## config.mk

```make
export PLATFORM = ihp-sg13g2
export DESIGN_NAME = xlr8_result_drain
export DESIGN_NICKNAME = d
export VERILOG_FILES = /design/src/rtl/xlr8_result_drain.sv
export SDC_FILE = /design/constraint.sdc
export NUM_CORES = 2
export LEC_CHECK = 0
export BUFFER_PORTS_ARGS = -buffer_cell sg13g2_buf_2
export CAP_MARGIN = 20
export CORE_UTILIZATION = 55
export DETAILED_ROUTE_END_ITERATION = 6
export GPL_ROUTABILITY_DRIVEN = 0
export PLACE_DENSITY_LB_ADDON = 0.25
export REMOVE_ABC_BUFFERS = 1
export SKIP_LAST_GASP = 1
export SLEW_MARGIN = 20
export SYNTH_ARGS = -nofsm -noshare
export SYNTH_HDL_FRONTEND = slang
export SYNTH_SLANG_ARGS = --single-unit
```

## constraint.sdc

```tcl
create_clock -name clk -period 1.7 [get_ports clk]
set_input_delay 0.34 -clock clk [delete_from_list [all_inputs] [get_ports clk]]
set_output_delay 0.34 -clock clk [all_outputs]
set_load 0.02 [all_outputs]
```

## src/rtl/xlr8_result_drain.sv

```systemverilog
// Streams a captured DIM x DIM result matrix out over a valid/ready port, row-major.
// Define XLR8_DRAIN_ROWSUM_EN to append a wrapping row-sum word after every row.
module xlr8_result_drain #(
  parameter int DIM = 8,
  parameter int DW  = 16
) (
  input  logic                  clk,
  input  logic                  rst_n,
  input  logic                  done,
  input  logic [DIM*DIM*DW-1:0] c_flat,
  output logic                  out_valid,
  input  logic                  out_ready,
  output logic [DW-1:0]         out_data,
  output logic                  out_last,
  output logic                  busy,
  output logic                  overrun,
  input  logic                  clr_overrun,
  output logic [1:0]            dbg_state
);

  // Handshake: a word transfers on any rising edge where out_valid & out_ready;
  // while out_valid=1 and out_ready=0, out_data/out_last are held unchanged.

  localparam int IW = (DIM > 1) ? $clog2(DIM) : 1;
  localparam int EW = (DIM * DIM > 1) ? $clog2(DIM * DIM) : 1;
  localparam logic [IW-1:0] LAST_IDX = IW'(DIM - 1);

  typedef enum logic [1:0] {
    ST_IDLE  = 2'd0,
`ifdef XLR8_DRAIN_ROWSUM_EN
    ST_DRAIN = 2'd1,
    ST_SUM   = 2'd2
`else
    ST_DRAIN = 2'd1
`endif
  } state_e;

  state_e                  state_q, state_d;
  logic                    done_q;
  logic                    armed_q;
  logic [DIM*DIM*DW-1:0]   shadow_q, shadow_d;
  logic [IW-1:0]           row_q, row_d;
  logic [IW-1:0]           col_q, col_d;
  logic                    overrun_q, overrun_d;
  logic                    done_edge;
  logic                    drop;
  logic                    hs;
  logic [EW-1:0]           elem_idx;
  logic [DW-1:0]           elem;
`ifdef XLR8_DRAIN_ROWSUM_EN
  logic [DW-1:0]           sum_q, sum_d;
`endif

  // armed_q masks the first clock after reset so a done already high at
  // release only primes done_q instead of looking like a fresh edge.
  assign done_edge = done & ~done_q & armed_q;
  assign drop      = done_edge & (state_q != ST_IDLE);
  assign hs        = out_valid & out_ready;
  assign elem_idx  = EW'(row_q) * EW'(DIM) + EW'(col_q);
  assign elem      = shadow_q[elem_idx*DW +: DW];

  assign out_valid = (state_q != ST_IDLE);
  assign busy      = out_valid;
  assign overrun   = overrun_q;
  assign dbg_state = state_q;

  always_comb begin
    out_data = '0;
    out_last = 1'b0;
    case (state_q)
      ST_DRAIN: begin
        out_data = elem;
`ifdef XLR8_DRAIN_ROWSUM_EN
        out_last = 1'b0;
`else
        out_last = (row_q == LAST_IDX) && (col_q == LAST_IDX);
`endif
      end
`ifdef XLR8_DRAIN_ROWSUM_EN
      ST_SUM: begin
        out_data = sum_q;
        out_last = (row_q == LAST_IDX);
      end
`endif
      default: begin
        out_data = '0;
        out_last = 1'b0;
      end
    endcase
  end

  always_comb begin
    state_d   = state_q;
    shadow_d  = shadow_q;
    row_d     = row_q;
    col_d     = col_q;
    overrun_d = overrun_q;
`ifdef XLR8_DRAIN_ROWSUM_EN
    sum_d     = sum_q;
`endif
    case (state_q)
      ST_IDLE: begin
        if (done_edge) begin
          shadow_d = c_flat;
          row_d    = '0;
          col_d    = '0;
          state_d  = ST_DRAIN;
`ifdef XLR8_DRAIN_ROWSUM_EN
          sum_d    = '0;
`endif
        end
      end
      ST_DRAIN: begin
        if (hs) begin
`ifdef XLR8_DRAIN_ROWSUM_EN
          sum_d = sum_q + elem;
`endif
          if (col_q == LAST_IDX) begin
            col_d = '0;
`ifdef XLR8_DRAIN_ROWSUM_EN
            state_d = ST_SUM;
`else
            if (row_q == LAST_IDX) begin
              row_d   = '0;
              state_d = ST_IDLE;
            end else begin
              row_d = row_q + 1'b1;
            end
`endif
          end else begin
            col_d = col_q + 1'b1;
          end
        end
      end
`ifdef XLR8_DRAIN_ROWSUM_EN
      ST_SUM: begin
        if (hs) begin
          sum_d = '0;
          if (row_q == LAST_IDX) begin
            row_d   = '0;
            state_d = ST_IDLE;
          end else begin
            row_d   = row_q + 1'b1;
            state_d = ST_DRAIN;
          end
        end
      end
`endif
      default: state_d = ST_IDLE;
    endcase
    // A dropped edge beats a simultaneous clear.
    if (drop) begin
      overrun_d = 1'b1;
    end else if (clr_overrun) begin
      overrun_d = 1'b0;
    end
  end

  always_ff @(posedge clk or negedge rst_n) begin
    if (!rst_n) begin
      state_q   <= ST_IDLE;
      done_q    <= 1'b0;
      armed_q   <= 1'b0;
      shadow_q  <= '0;
      row_q     <= '0;
      col_q     <= '0;
      overrun_q <= 1'b0;
`ifdef XLR8_DRAIN_ROWSUM_EN
      sum_q     <= '0;
`endif
    end else begin
      state_q   <= state_d;
      done_q    <= done;
      armed_q   <= 1'b1;
      shadow_q  <= shadow_d;
      row_q     <= row_d;
      col_q     <= col_d;
      overrun_q <= overrun_d;
`ifdef XLR8_DRAIN_ROWSUM_EN
      sum_q     <= sum_d;
`endif
    end
  end

endmodule

```

# After elaboration in Yosys (flattened, before gate mapping)
# Cells that the tools add are included.
# totals
ff_bits	1035
inputBits	1029
output_inout_bits	22
elab_cells	49
# op_classes
add_sub_neg	3
n_eq_ne	7
n_shift	1
n_mux	17
n_bitwise	5
reduce_logical	9
# ops
op	n
$shiftx 1024x11->16	1
$mux 3	6
$mux 16	1
$pmux 3 s2	2
$mux 2	4
$ne 2x2->1 const B	4
$reduce_and 4->1	2
$add 3x1->3 const B	2
$add 6x3->6	1
$eq 3x3->1 const B	2
$reduce_bool 2->1	3
$and 1x1->1	4
$pmux 2 s2	1
$mux 1	3
$reduce_and 3->1	1
$eq 2x1->1 const B	1
$logic_not 2->1	1
$reduce_and 2->1	1
$logic_and 1x1->1	1
$not 1->1	1

# Depth between registers and ports, before layout
# logic_depth
word_depth	5
mapped_depth	9
ltp_nobuf	6

# Worst setup path before layout
# OpenSTA, ideal clock, no wires.
# synth_timing
path_type	flip-flop to output port
startpoint	reg col_q[0]
endpoint	out out_data[11]
arrival_time_ns	1.200
t_required_ns	1.360
setup_slack_ns	0.160
path_stages_with_launch	8
path_buffers	3
path_cell_list	dfrbpq_1 buf_16 buf_8 buf_4 mux4_1 mux4_1 nand2_1 a221oi_1
# synth_between
elab_chain_len	3
# synth_lines
element	line	rtl
start, declared	43	logic [IW-1:0] col_q, col_d;
start signal, assigned	177	col_q <= col_d;
$add 6x3->6	59	assign elem_idx = EW'(row_q) * EW'(DIM) + EW'(col_q);
$shiftx 1024x11->16	60	assign elem = shadow_q[elem_idx*DW +: DW];
$mux 16	70	case (state_q)
end, declared	13	output logic [DW-1:0] out_data,
# No other way between the ends.

# Worst setup path in the final report
# layout_timing
startpoint	reg col_q[0]
endpoint	out out_data[6]
# Same word-level chain as after synthesis.

==> metrics.md <==
| Metric | Value |
|---|---|
| Outcome | `complete, but fails checks` |
| Failing checks | `fanout limit, setup timing` |
| Num CTS Buffers | `179` |
| Synthesized cell area | `0.0873 sq mm` |
| Clk slew on worst S/H paths | `0.03 ns` |
| Ys flop type | `dfrbpq_1` |
| Root Driver | `buf_16` |
| I/O Buffers | `1049` |
| Pre-Repair DR Iteration Count | `4` |
| Crit path from | `col_q[0]` |
| Metal3 WL | `101000 um` |
| Final worst slack | `-0.677 ns` |
| Largest net degree at the start of global routing | `17` |
| Simple-Gate Fraction of Synth Area | `1.69%` |
| Place WS | `-0.304 ns` |
| Compound-Gate Fraction of Synth Area | `2.62%` |
| Total clock sinks | `1034` |
| WP data arrival | `2.04 ns` |
| VDD IR max | `15.5 mV` |
| 1st-iter DRT viols | `2033` |
| Inserted Diodes | `0` |
| Tot GR Track Use | `14.6%` |
| Die ar. | `0.188 sq mm` |
| Seq cells post-synth | `1034` |
| Post-Syn Instances | `2981` |
| Final Cell Area | `0.111 sq mm` |
| Metal2 wire length | `111000 um` |
| CTS Buffer Depth | `4` |
| WL final | `220000 um` |
| Sequential share of the synthesized area | `58.0%` |
| # nets final | `5749` |
| Die height | `434 um` |
| Avg WL per Cell | `46.5 um` |
| Leak | `4030 nW` |
| Mux share of post-synthesis cell area | `32.6%` |
| Top Metal Used | `Metal5` |
| DP HPWL | `179000 um` |
| Die width | `434 um` |
| Final core utilization | `70.1%` |
| Commonest non-fill, non-tap cell in the layout | `buf_2` |
| Reg2Reg Launch Point | `col_q[2]` |
| Latest clock arrival within the worst-skew pair | `0.40 ns` |
| Row count | `105` |
| Final cycle utilization of the critical path | `140%` |
| Unrepaired setup endpoints after global routing | `yes` |
| Number of H-tree levels | `5` |
| FF-to-FF setup slack | `0.10 ns` |
| Clk_skew | `0.0115 ns` |
| Final Max Tran Viols | `0` |
| Synthesis Warnings | `1` |
| Slew of the pin with the lowest slew margin | `0.338 ns` |
| Final-report hold violation count | `0` |
| Synth cell types | `34` |
| DRC Markers | `0` |
| Max-fanout violation count | `1` |
| Worst min path class | `in2reg` |
| XOR/XNOR Fraction of Synth Area | `0.0499%` |
| F_max | `421 MHz` |
| Worst EP required | `1.36 ns` |
| Area Overhead vs Synth | `26.8%` |
| Vias | `32069` |
| Initial core utilization | `55.3%` |
| Min-delay src | `clr_overrun` |
| Main combinational cell family by area after synthesis | `multiplexers` |
| Vias in the first global route | `35107` |
| Initial antenna violation count | `1` |
| Global-route wire length before repair | `305000 um` |
| Metal4 WL | `7080 um` |
| Core region area | `0.158 sq mm` |
| Max cap viols | `0` |
| Crit path max fanout | `7` |
| Dpl cell area | `0.101 sq mm` |
| Tapcell Cnt | `0` |
| Relative slew slack | `86.5%` |
| Critical path class | `reg2out` |
| DR vias/cell | `6.79` |
| Clock tree from TritonCTS | `built` |
| Grt ovf | `0` |
| Top Ports | `1051` |
| Commonest non-fill, non-tap cells in the layout | `1218 x buf_2, 1088 x mux2_1, 1030 x dfrbpq_1` |
| Crit. End Element | `output port` |
| Fraction of layout cells with a size suffix above 1 | `35.1%` |
| Mapped Avg Cell Area | `29.3 sq um` |
| Antenna viol nets, final | `0` |
| Critical Path Source Type | `flop` |
| Final number of setup-violating endpoints | `16` |
| Power Density | `961 mW/mm^2` |
| Min cycle time layout | `2.38 ns` |
## through the flow
stage	cells	setup TNS, ns	hold slack, ns	total power, W
2_1_floorplan	2740	-	0.298	0.0727
3_3_place_gp	4493	-2.43	0.296	0.0811
3_5_place_dp	4499	-2.79	0.298	0.0815
4_1_cts	4704	-10.53	0.0162	0.106
5_1_grt	4721	-12.47	0.0140	0.110
6_report	4721	-9.32	0.119	0.106
## cell usage after synthesis, drive strengths merged (3+ instances only)
cell type / instances / share of area (%)
or2: 3 / 0.031
o21ai: 93 / 0.97
a21oi: 26 / 0.27
and2: 3 / 0.031
a221oi: 54 / 0.90
inv: 6 / 0.039
a22oi: 37 / 0.46
dfrbpq: 1034 / 58
mux4: 229 / 10
nand2: 17 / 0.14
nor3: 3 / 0.031
nor2: 18 / 0.15
mux2: 1089 / 23
nand3: 17 / 0.18
buf: 241 / 5.0
nor2b: 6 / 0.062
nand2b: 90 / 0.93
## kinds of logic after synthesis
family	count (synthesis)
AOI/OAI and AO/OA	212
xor gates and xnor gates	3
buffers and inverters	247
DFF	1034
muxes	1318
other	2
and+or+nand+nor	165
## routing by layer
layer / GRT usage (%) / vias up
Metal2: 34.2 / 15493
Metal1: - / 15837
Metal3: 24.4 / 729
Metal5: 0 / -
Metal4: 0.688 / 10
## worst paths after layout
path                                 end  depth (start not counted)
max                          out_data[6]                         12
min                              overrun                          3
max reg2reg                 dbg_state[0]                         17
min reg2reg                      overrun                          2
max in group asynchronous  shadow_q[467]                          6
min in group asynchronous  shadow_q[420]                          2
## registers in the layout, summed over array words and instances, names as in the netlist
register	cells
armed_q	1
done_q	1
overrun	1
row_q	3
col_q	3
dbg_state	1
shadow_q	1024
## critical path, stage by stage (launching register included)
cell	delay [ns]
dfrbpq_2	0.21
buf_8	0.09
buf_16	0.08
buf_16	0.07
buf_16	0.07
nand2b_1	0.04
o21ai_1	0.09
a221oi_1	0.21
buf_2	0.13
a22oi_1	0.08
a21o_1	0.13
a221oi_1	0.26
buf_2	0.17
## report_power, final
part / internal, W / switching (W)
combinational: 0.0194 / 0.0115
clock: 0.0156 / 0.00762
sequential: 0.0482 / 0.00407
## layout make-up
class / instances / area, sq um
sequential: 1034 / 50700
timing repair buffer: 1799 / 19400
inverter: 6 / 34.5
fill: 6222 / 47200
tie: 2 / 14.5
clock buffer: 182 / 8260
multi-input combinational: 1698 / 32400
## repair_timing
item | 4_1_cts | 5_1_grt
gates cloned | 0 | 0
endpoints found under the hold margin | 1 | 0
gates resized for setup | 58 | 39
hold buffers | 1 | 0
setup buffers | 23 | 22
pin swaps | 31 | 32
setup endpoints to repair | 17 | 26
Power figures use the tool's default switching activity.
